===== src/rtl/apb_arb_pkg.sv =====
// rtl/apb_arb_pkg.sv - shared widths, FSM state type and captured-request record
// Purpose: common definitions imported by the APB master arbiter files.
// Macros: APB_ADDR_WIDTH (default 32), APB_DATA_WIDTH (default 32).
// Contents: ADDR_W, DATA_W, STRB_W widths; state_t {IDLE, SETUP, ACCESS};
//           req_fields_t {addr, wdata, strb, prot, write}.
`ifndef APB_ADDR_WIDTH
`define APB_ADDR_WIDTH 32
`endif
`ifndef APB_DATA_WIDTH
`define APB_DATA_WIDTH 32
`endif

package apb_arb_pkg;

  localparam int ADDR_W = `APB_ADDR_WIDTH;
  localparam int DATA_W = `APB_DATA_WIDTH;
  localparam int STRB_W = DATA_W / 8;

  typedef enum logic [1:0] {
    IDLE   = 2'd0,
    SETUP  = 2'd1,
    ACCESS = 2'd2
  } state_t;

  typedef struct packed {
    logic [ADDR_W-1:0] addr;
    logic [DATA_W-1:0] wdata;
    logic [STRB_W-1:0] strb;
    logic [2:0]        prot;
    logic              write;
  } req_fields_t;

endpackage


===== src/rtl/apb_master_arbiter_if.sv =====
// rtl/apb_master_arbiter_if.sv - APB bus bundle with master and slave views
// Purpose: groups the APB signals between the arbiter (master) and a completer.
// Signals: psel, penable, pwrite, paddr, pwdata, pstrb, pprot (master drives);
//          prdata, pready, pslverr (slave drives).
interface apb_master_arbiter_if #(
  parameter int ADDR_WIDTH = 32,
  parameter int DATA_WIDTH = 32
);

  logic                    psel;
  logic                    penable;
  logic                    pwrite;
  logic [ADDR_WIDTH-1:0]   paddr;
  logic [DATA_WIDTH-1:0]   pwdata;
  logic [DATA_WIDTH/8-1:0] pstrb;
  logic [2:0]              pprot;
  logic [DATA_WIDTH-1:0]   prdata;
  logic                    pready;
  logic                    pslverr;

  modport master (
    output psel, penable, pwrite, paddr, pwdata, pstrb, pprot,
    input  prdata, pready, pslverr
  );

  modport slave (
    input  psel, penable, pwrite, paddr, pwdata, pstrb, pprot,
    output prdata, pready, pslverr
  );

endinterface


===== src/rtl/apb_rr_arbiter.sv =====
// rtl/apb_rr_arbiter.sv - combinational round-robin pick
// Purpose: selects the first valid requester strictly after ptr, wrapping.
// Ports: valid (in, NUM_REQ), ptr (in, IDX_W) last winner,
//        grant (out, one-hot), index (out, IDX_W), any_valid (out).
module apb_rr_arbiter #(
  parameter int NUM_REQ = 4,
  parameter int IDX_W   = 2
) (
  input  logic [NUM_REQ-1:0] valid,
  input  logic [IDX_W-1:0]   ptr,
  output logic [NUM_REQ-1:0] grant,
  output logic [IDX_W-1:0]   index,
  output logic               any_valid
);

  always_comb begin
    int         cand;
    logic [IDX_W-1:0] cidx;
    logic       found;
    grant = '0;
    index = '0;
    found = 1'b0;
    cand  = 0;
    cidx  = '0;
    // Offsets 1..NUM_REQ: the previous winner is examined last.
    for (int off = 1; off <= NUM_REQ; off++) begin
      cand = (int'(ptr) + off) % NUM_REQ;
      cidx = IDX_W'(cand);
      if (!found && valid[cidx]) begin
        found       = 1'b1;
        grant[cidx] = 1'b1;
        index       = cidx;
      end
    end
  end

  assign any_valid = |valid;

endmodule


===== src/rtl/apb_master_arbiter.sv =====
// rtl/apb_master_arbiter.sv - round-robin sharing of one APB master port
// Purpose: arbitrates NUM_REQ requesters, runs APB SETUP/ACCESS, returns
//          read data and error to the winner as a one-cycle pulse.
// Macro: APB_TIMEOUT_EN enables the ACCESS wait limit (TIMEOUT_CYCLES).
// Ports: clk, rst (async, active-high);
//        req_valid/req_write/req_addr/req_wdata/req_strb/req_prot (in, packed per requester);
//        req_ready (out, one-hot accept), rsp_valid (out, one-hot done),
//        rsp_rdata, rsp_error (out); bus (APB master modport).
module apb_master_arbiter
  import apb_arb_pkg::*;
#(
  parameter int NUM_REQ        = 4,
  parameter int ADDR_WIDTH     = ADDR_W,
  parameter int DATA_WIDTH     = DATA_W,
  parameter int TIMEOUT_CYCLES = 16
) (
  input  logic                              clk,
  input  logic                              rst,
  input  logic [NUM_REQ-1:0]                req_valid,
  input  logic [NUM_REQ-1:0]                req_write,
  input  logic [NUM_REQ*ADDR_WIDTH-1:0]     req_addr,
  input  logic [NUM_REQ*DATA_WIDTH-1:0]     req_wdata,
  input  logic [NUM_REQ*(DATA_WIDTH/8)-1:0] req_strb,
  input  logic [NUM_REQ*3-1:0]              req_prot,
  output logic [NUM_REQ-1:0]                req_ready,
  output logic [NUM_REQ-1:0]                rsp_valid,
  output logic [DATA_WIDTH-1:0]             rsp_rdata,
  output logic                              rsp_error,
  apb_master_arbiter_if.master              bus
);

  localparam int STRB_WIDTH = DATA_WIDTH / 8;
  localparam int IDX_W      = (NUM_REQ > 1) ? $clog2(NUM_REQ) : 1;

  state_t            state_q, state_d;
  req_fields_t       cap_q, cap_d;
  logic [IDX_W-1:0]  gidx_q, ptr_q;
  logic [NUM_REQ-1:0] rsp_valid_q;
  logic [DATA_WIDTH-1:0] rdata_q;
  logic              err_q;

  logic [NUM_REQ-1:0] arb_grant;
  logic [IDX_W-1:0]   arb_idx;
  logic               any_valid;
  logic               grant_en, done, tmo, tmo_hit;

  // Unpacked views of the per-requester fields.
  logic [ADDR_WIDTH-1:0] addr_arr  [NUM_REQ];
  logic [DATA_WIDTH-1:0] wdata_arr [NUM_REQ];
  logic [STRB_WIDTH-1:0] strb_arr  [NUM_REQ];
  logic [2:0]            prot_arr  [NUM_REQ];

  for (genvar g = 0; g < NUM_REQ; g++) begin : g_unpack
    assign addr_arr[g]  = req_addr[g*ADDR_WIDTH +: ADDR_WIDTH];
    assign wdata_arr[g] = req_wdata[g*DATA_WIDTH +: DATA_WIDTH];
    assign strb_arr[g]  = req_strb[g*STRB_WIDTH +: STRB_WIDTH];
    assign prot_arr[g]  = req_prot[g*3 +: 3];
  end

  apb_rr_arbiter #(
    .NUM_REQ (NUM_REQ),
    .IDX_W   (IDX_W)
  ) u_arb (
    .valid     (req_valid),
    .ptr       (ptr_q),
    .grant     (arb_grant),
    .index     (arb_idx),
    .any_valid (any_valid)
  );

  always_comb begin
    cap_d.addr  = ADDR_W'(addr_arr[arb_idx]);
    cap_d.wdata = DATA_W'(wdata_arr[arb_idx]);
    cap_d.strb  = STRB_W'(strb_arr[arb_idx]);
    cap_d.prot  = prot_arr[arb_idx];
    cap_d.write = req_write[arb_idx];
  end

`ifdef APB_TIMEOUT_EN
  localparam int TMO_W = $clog2(TIMEOUT_CYCLES + 1);
  logic [TMO_W-1:0] tmo_cnt_q;

  // Cleared while in SETUP so it starts at zero on the first ACCESS cycle.
  always_ff @(posedge clk or posedge rst) begin
    if (rst) begin
      tmo_cnt_q <= '0;
    end else if (state_q == SETUP) begin
      tmo_cnt_q <= '0;
    end else if (state_q == ACCESS && !bus.pready) begin
      tmo_cnt_q <= tmo_cnt_q + TMO_W'(1);
    end
  end

  // True on the TIMEOUT_CYCLES-th stalled ACCESS cycle.
  assign tmo_hit = (tmo_cnt_q == TMO_W'(TIMEOUT_CYCLES - 1));
`else
  logic unused_tmo;
  assign unused_tmo = (TIMEOUT_CYCLES == 0);
  assign tmo_hit    = 1'b0;
`endif

  always_comb begin
    state_d  = state_q;
    grant_en = 1'b0;
    done     = 1'b0;
    tmo      = 1'b0;
    case (state_q)
      IDLE: begin
        if (any_valid) begin
          grant_en = 1'b1;
          state_d  = SETUP;
        end
      end
      SETUP: state_d = ACCESS;
      ACCESS: begin
        if (bus.pready) begin
          done = 1'b1;
          // Back-to-back: re-arbitrate on the completing cycle.
          if (any_valid) begin
            grant_en = 1'b1;
            state_d  = SETUP;
          end else begin
            state_d = IDLE;
          end
        end else if (tmo_hit) begin
          tmo     = 1'b1;
          state_d = IDLE;
        end
      end
      default: state_d = IDLE;
    endcase
  end

  always_ff @(posedge clk or posedge rst) begin
    if (rst) begin
      state_q     <= IDLE;
      cap_q       <= '0;
      gidx_q      <= '0;
      ptr_q       <= IDX_W'(NUM_REQ - 1);
      rsp_valid_q <= '0;
      rdata_q     <= '0;
      err_q       <= 1'b0;
    end else begin
      state_q     <= state_d;
      rsp_valid_q <= '0;
      rdata_q     <= '0;
      err_q       <= 1'b0;
      if (grant_en) begin
        cap_q  <= cap_d;
        gidx_q <= arb_idx;
        ptr_q  <= arb_idx;
      end
      if (done) begin
        rsp_valid_q <= NUM_REQ'(1) << gidx_q;
        rdata_q     <= cap_q.write ? '0 : bus.prdata;
        err_q       <= bus.pslverr;
      end else if (tmo) begin
        rsp_valid_q <= NUM_REQ'(1) << gidx_q;
        err_q       <= 1'b1;
      end
    end
  end

  // IDLE is combinationally transparent to req_valid, so gate the accept
  // pulse while reset is asserted.
  assign req_ready = (grant_en && !rst) ? arb_grant : '0;
  assign rsp_valid = rsp_valid_q;
  assign rsp_rdata = rdata_q;
  assign rsp_error = err_q;

  assign bus.psel    = (state_q != IDLE);
  assign bus.penable = (state_q == ACCESS);
  assign bus.pwrite  = cap_q.write;
  assign bus.paddr   = ADDR_WIDTH'(cap_q.addr);
  assign bus.pwdata  = DATA_WIDTH'(cap_q.wdata);
  assign bus.pstrb   = STRB_WIDTH'(cap_q.strb);
  assign bus.pprot   = cap_q.prot;

endmodule


===== src/flat_wrapper.sv =====
// flat-port wrapper written by rule: the top's interface ports become plain ports
module apb_master_arbiter_flat import apb_arb_pkg::*;
#(
  parameter int NUM_REQ        = 4,
  parameter int ADDR_WIDTH     = ADDR_W,
  parameter int DATA_WIDTH     = DATA_W,
  parameter int TIMEOUT_CYCLES = 16
)
  (clk, rst, req_valid, req_write, req_addr, req_wdata, req_strb, req_prot, req_ready, rsp_valid, rsp_rdata, rsp_error, bus_psel, bus_penable, bus_pwrite, bus_paddr, bus_pwdata, bus_pstrb, bus_pprot, bus_prdata, bus_pready, bus_pslverr);
  apb_master_arbiter_if #(.ADDR_WIDTH(ADDR_WIDTH), .DATA_WIDTH(DATA_WIDTH)) bus_i ();
  input  logic clk;
  input  logic rst;
  input  logic [NUM_REQ-1:0] req_valid;
  input  logic [NUM_REQ-1:0] req_write;
  input  logic [NUM_REQ*ADDR_WIDTH-1:0] req_addr;
  input  logic [NUM_REQ*DATA_WIDTH-1:0] req_wdata;
  input  logic [NUM_REQ*(DATA_WIDTH/8)-1:0] req_strb;
  input  logic [NUM_REQ*3-1:0] req_prot;
  output logic [NUM_REQ-1:0] req_ready;
  output logic [NUM_REQ-1:0] rsp_valid;
  output logic [DATA_WIDTH-1:0] rsp_rdata;
  output logic rsp_error;
  output wire logic [$bits(bus_i.psel)-1:0] bus_psel;
  output wire logic [$bits(bus_i.penable)-1:0] bus_penable;
  output wire logic [$bits(bus_i.pwrite)-1:0] bus_pwrite;
  output wire logic [$bits(bus_i.paddr)-1:0] bus_paddr;
  output wire logic [$bits(bus_i.pwdata)-1:0] bus_pwdata;
  output wire logic [$bits(bus_i.pstrb)-1:0] bus_pstrb;
  output wire logic [$bits(bus_i.pprot)-1:0] bus_pprot;
  input wire logic [$bits(bus_i.prdata)-1:0] bus_prdata;
  input wire logic [$bits(bus_i.pready)-1:0] bus_pready;
  input wire logic [$bits(bus_i.pslverr)-1:0] bus_pslverr;
  assign bus_psel = bus_i.psel;
  assign bus_penable = bus_i.penable;
  assign bus_pwrite = bus_i.pwrite;
  assign bus_paddr = bus_i.paddr;
  assign bus_pwdata = bus_i.pwdata;
  assign bus_pstrb = bus_i.pstrb;
  assign bus_pprot = bus_i.pprot;
  assign bus_i.prdata = bus_prdata;
  assign bus_i.pready = bus_pready;
  assign bus_i.pslverr = bus_pslverr;
  apb_master_arbiter #(.NUM_REQ(NUM_REQ), .ADDR_WIDTH(ADDR_WIDTH), .DATA_WIDTH(DATA_WIDTH), .TIMEOUT_CYCLES(TIMEOUT_CYCLES)) u_core (.clk(clk), .rst(rst), .req_valid(req_valid), .req_write(req_write), .req_addr(req_addr), .req_wdata(req_wdata), .req_strb(req_strb), .req_prot(req_prot), .req_ready(req_ready), .rsp_valid(rsp_valid), .rsp_rdata(rsp_rdata), .rsp_error(rsp_error), .bus(bus_i));
endmodule

===== config.mk =====
export PLATFORM = asap7
export DESIGN_NAME = apb_master_arbiter_flat
export DESIGN_NICKNAME = d
export VERILOG_FILES = /design/src/rtl/apb_arb_pkg.sv /design/src/rtl/apb_master_arbiter_if.sv /design/src/rtl/apb_rr_arbiter.sv /design/src/rtl/apb_master_arbiter.sv /design/src/flat_wrapper.sv
export SDC_FILE = /design/constraint.sdc
export NUM_CORES = 1
export LEC_CHECK = 0
export BUFFER_PORTS_ARGS = -buffer_cell BUFx2_ASAP7_75t_R
export CORE_UTILIZATION = 51
export CORNER = TC
export DETAILED_ROUTE_END_ITERATION = 8
export GPL_TIMING_DRIVEN = 0
export PLACE_DENSITY = 0.84
export SYNTH_ARGS = -nofsm -noshare
export SYNTH_HDL_FRONTEND = slang
export SYNTH_SLANG_ARGS = --single-unit

===== constraint.sdc =====
# times in ps, capacitances in fF
create_clock -name clk -period 702 [get_ports clk]
set_clock_uncertainty 5 [all_clocks]
set_input_delay 105.3 -clock clk [delete_from_list [all_inputs] [get_ports clk]]
set_output_delay 105.3 -clock clk [all_outputs]
set_load 5 [all_outputs]

==> flow_metrics.py <==
metrics = {
    "finish": {
        "area_growth_pct": 35.2,
        "fin_nets": 2000,
        "layout-drive-gt1-share": 0.581,
        "finalInstanceArea_sq_um": 186,
        "diodes": 0,
        "fill_cells": 1502,
        "instances_no_fill": 1805,
    },
    "pwr": {
        "powerDensity_nw_per_um2": 8150,
        "p_int_uw": 841,
        "p_sw_frac": 0.444,
        "switchingPower_uw": 673,
        "p_leak_uw": 0.143,
        "power_frac_seq": 0.194,
        "irDropWorstVdd_uv": 4900,
        "clkPwrFrac": 0.151,
        "pwr-share-comb": 0.655,
        "power_uw": 1510,
    },
    "critical_path": {
        "crit_required_ps": 592,
        "path_common_cell": "BUFx2",
        "cp_top_family": "buffers and inverters",
        "max_stage_delay_ps": 74,
        "arrival_ps": 374,
        "worst_path_max_delay_cell": "DFFASRHQNx1",
        "critPathLaunchType": "flop",
        "crit_chain": "INVx1 -> AO221x1 -> BUFx2 -> BUFx2 -> NOR2x1 -> AND3x1 -> BUFx2",
        "r2r_start": "u_core.ptr_q[0]",
        "cp_num_buf_inv": 4,
        "path_max_fanout": 10,
        "critPathCaptureType": "primary output",
        "startpoint": "u_core.state_q[0]",
        "path_class": "flop to primary output",
    },
    "route": {
        "ant_nets": 0,
        "first_pass_iters": 5,
        "wl_per_cell_microns": 2.53,
        "drcViolationCount": 0,
        "vias_per_cell": 7.73,
        "routed_wl_mm": 4.56,
        "drt-initial-drc-count": 583,
        "via_count": 13960,
    },
    "clock_tree": {
        "clk_latency_ps": 84,
        "postCtsSetupBuffers": 0,
        "cts-root-buf": "BUFx4",
        "hold_buffers": 0,
        "clockBufferDepth": 2,
        "cts_resized": 0,
        "h-tree-depth": 4,
        "cts_tree": "done",
        "clk_pin_slew_ps": 21,
        "numCtsBuffers": 17,
        "clock_sinks": 115,
    },
    "timing": {
        "tns_ps": 0,
        "grt_setup_unrepaired": "false",
        "hold_violations": 0,
        "max_freq_ghz": 2.07,
        "slew_headroom": 0.464,
        "post-route-period-util": 0.690,
        "finalMaxSlewViolations": 0,
        "worst_slew_pin_slew_ps": 172,
        "setup_viol": 0,
        "min_period_ps": 484,
    },
    "global_routing": {
        "grt_max_degree": 50,
        "grt_first_pass_wirelength_mm": 6.80,
        "grt.total_usage": 0.157,
        "gr-total-overflow": 0,
        "grt_pass1_vias": 12688,
    },
    "placed_design": {
        "post_dp_cell_area_sq_um": 179,
        "io_buffers": 440,
        "dp_cells": 1773,
        "gp_congestion": 0.594,
        "hpwl_mm": 3.59,
    },
    "floorplanning": {
        "core_sq_um": 265,
        "start_util": 0.518,
        "ioPinCount": 443,
        "std_cell_rows": 60,
        "die_h_microns": 18.4,
        "die_w_microns": 18.4,
        "dieArea_sq_um": 339,
    },
    "logic_synthesis": {
        "ys_warn_count": 1,
        "syn_area_per_cell_sq_um": 0.125,
        "synth_area_sq_um": 137,
        "synthSimpleGateAreaFrac": 0.176,
        "ys_seq_area_frac": 0.317,
        "synth_xor_area_frac": 0,
        "synth_top_cell_by_area": "DFFASRHQNx1",
        "yosysTopAreaCellShare": 0.317,
        "ys_ff_latch": 115,
        "synth_compound_area_frac": 0.392,
        "ys_types": 21,
        "synth_comb_area_leader": "compound AO/OA/AOI/OAI gates",
        "synth.area.top_cells": "DFFASRHQNx1, AO221x1, OA211x2",
        "synthAdderAreaFrac": 0,
        "netlist_instances": 1097,
    },
    "worst_hold_path": {
        "hold_start": "bus_prdata[23]",
        "hold_path_class": "primary input to flop",
    },
    "status": {
        "outcome": "finished, final reports clean",
    },
    "run": {
        "drv_cap": 0,
    },
}
==> synthesized netlist by cell type <==
master       number
AO22x1            2
DFFASRHQNx1     115
NOR2x1            6
AND3x1          114
AO221x1         146
NAND2x2           1
OAI21x1           1
AOI21x1           3
AND2x2          148
BUFx3             2
TIEHIx1           1
BUFx2           119
AOI221x1          1
NAND2x1           4
OA211x2         145
INVx1           120
BUFx4f            1
OR2x2             2
AO21x1           80
OA21x2           75
BUFx6f           11
==> logic make-up after synthesis <==
kind of cell / after synthesis
compound gates: 453
buf+inv: 253
flops: 115
other cells: 1
simple gates: 275
==> metrics by stage <==
step	worst slack (ps)	hold slack [ps]	utilization
6_report	218	27.0	0.701
5_1_grt	202	24.4	0.701
4_1_cts	220	26.6	0.701
3_5_place_dp	237	60.8	0.674
3_3_place_gp	15.1	60.4	0.671
2_1_floorplan	152	57.5	-
==> layer usage <==
| metal | share of wire | GRT usage | routed length, microns | up-vias |
|---|---|---|---|---|
| M1 | - | - | - | 5091 |
| M2 | 0.28 | 0.339 | 1290 | 7032 |
| M3 | 0.44 | 0.290 | 2010 | 1506 |
| M4 | 0.18 | 0.0647 | 824 | 317 |
| M5 | 0.095 | 0.0882 | 431 | 8 |
| M6 | 0 | 0 | 0 | 6 |
| M7 | 0.00088 | 0 | 4 | - |
==> flip-flops by register name (all words and copies together) (netlist names) <==
signal and cells:
u_core.rsp_valid 4, u_core.bus.paddr 32, u_core.bus.pwdata 32, u_core.gidx_q 2, u_core.ptr_q 2, u_core.bus.pstrb 4, u_core.rsp_rdata 32, u_core.rsp_error 1
u_core.bus.pprot 3, u_core.state_q 2, u_core.bus.pwrite 1
==> area by class of cell <==
cell class	count	area, sq um	area share
clock buffers	17	3.37	0.0181
tie cells	115	5.03	0.0271
flip-flops and latches	115	43.6	0.235
plain buffers	133	10.6	0.0569
well taps	120	3.50	0.0188
multi-input cells	728	77.9	0.420
clock inverters	15	3.62	0.0195
repair buffers	442	32.8	0.177
inverters	120	5.28	0.0284
==> power by group through the flow <==
stage               sequential, uW  clock (uW)  combinational, uW
global route                   297         235               1030
global placement               298           0                972
finish                         294         228                992
detailed placement             298           0                984
floorplan                      295           0                773
CTS                            294         229                988
==> final timing paths <==
path | to | cells after the start | slack, ps
worst max-delay path | req_ready[0] | 7 | 218
min in group asynchronous | u_core.bus.paddr[3] | 2 | 38
max in group asynchronous | u_core.bus.pwdata[7] | 4 | 498
worst max register to register | u_core.bus.paddr[28] | 6 | 287
worst min register to register | u_core.rsp_valid[1] | 1 | 57
worst min-delay path | u_core.rsp_rdata[23] | 2 | 27
==> cells in the final DEF (no fill, tap or decap), drive strengths merged <==
cell type / netlist / layout
AND2: 148 / 148
AND3: 114 / 114
AO21: 80 / 80
AO22: 2 / 2
AO221: 146 / 146
AOI21: 3 / 3
AOI221: 1 / 1
BUF: 133 / 592
CKINVDC: 0 / 9
DFFASRHQN: 115 / 115
INV: 120 / 126
NAND2: 5 / 5
NOR2: 6 / 6
OA21: 75 / 75
OA211: 145 / 145
OAI21: 1 / 1
OR2: 2 / 2
TIEHI: 1 / 115
No activity file was read; power rests on OpenSTA's default activity.
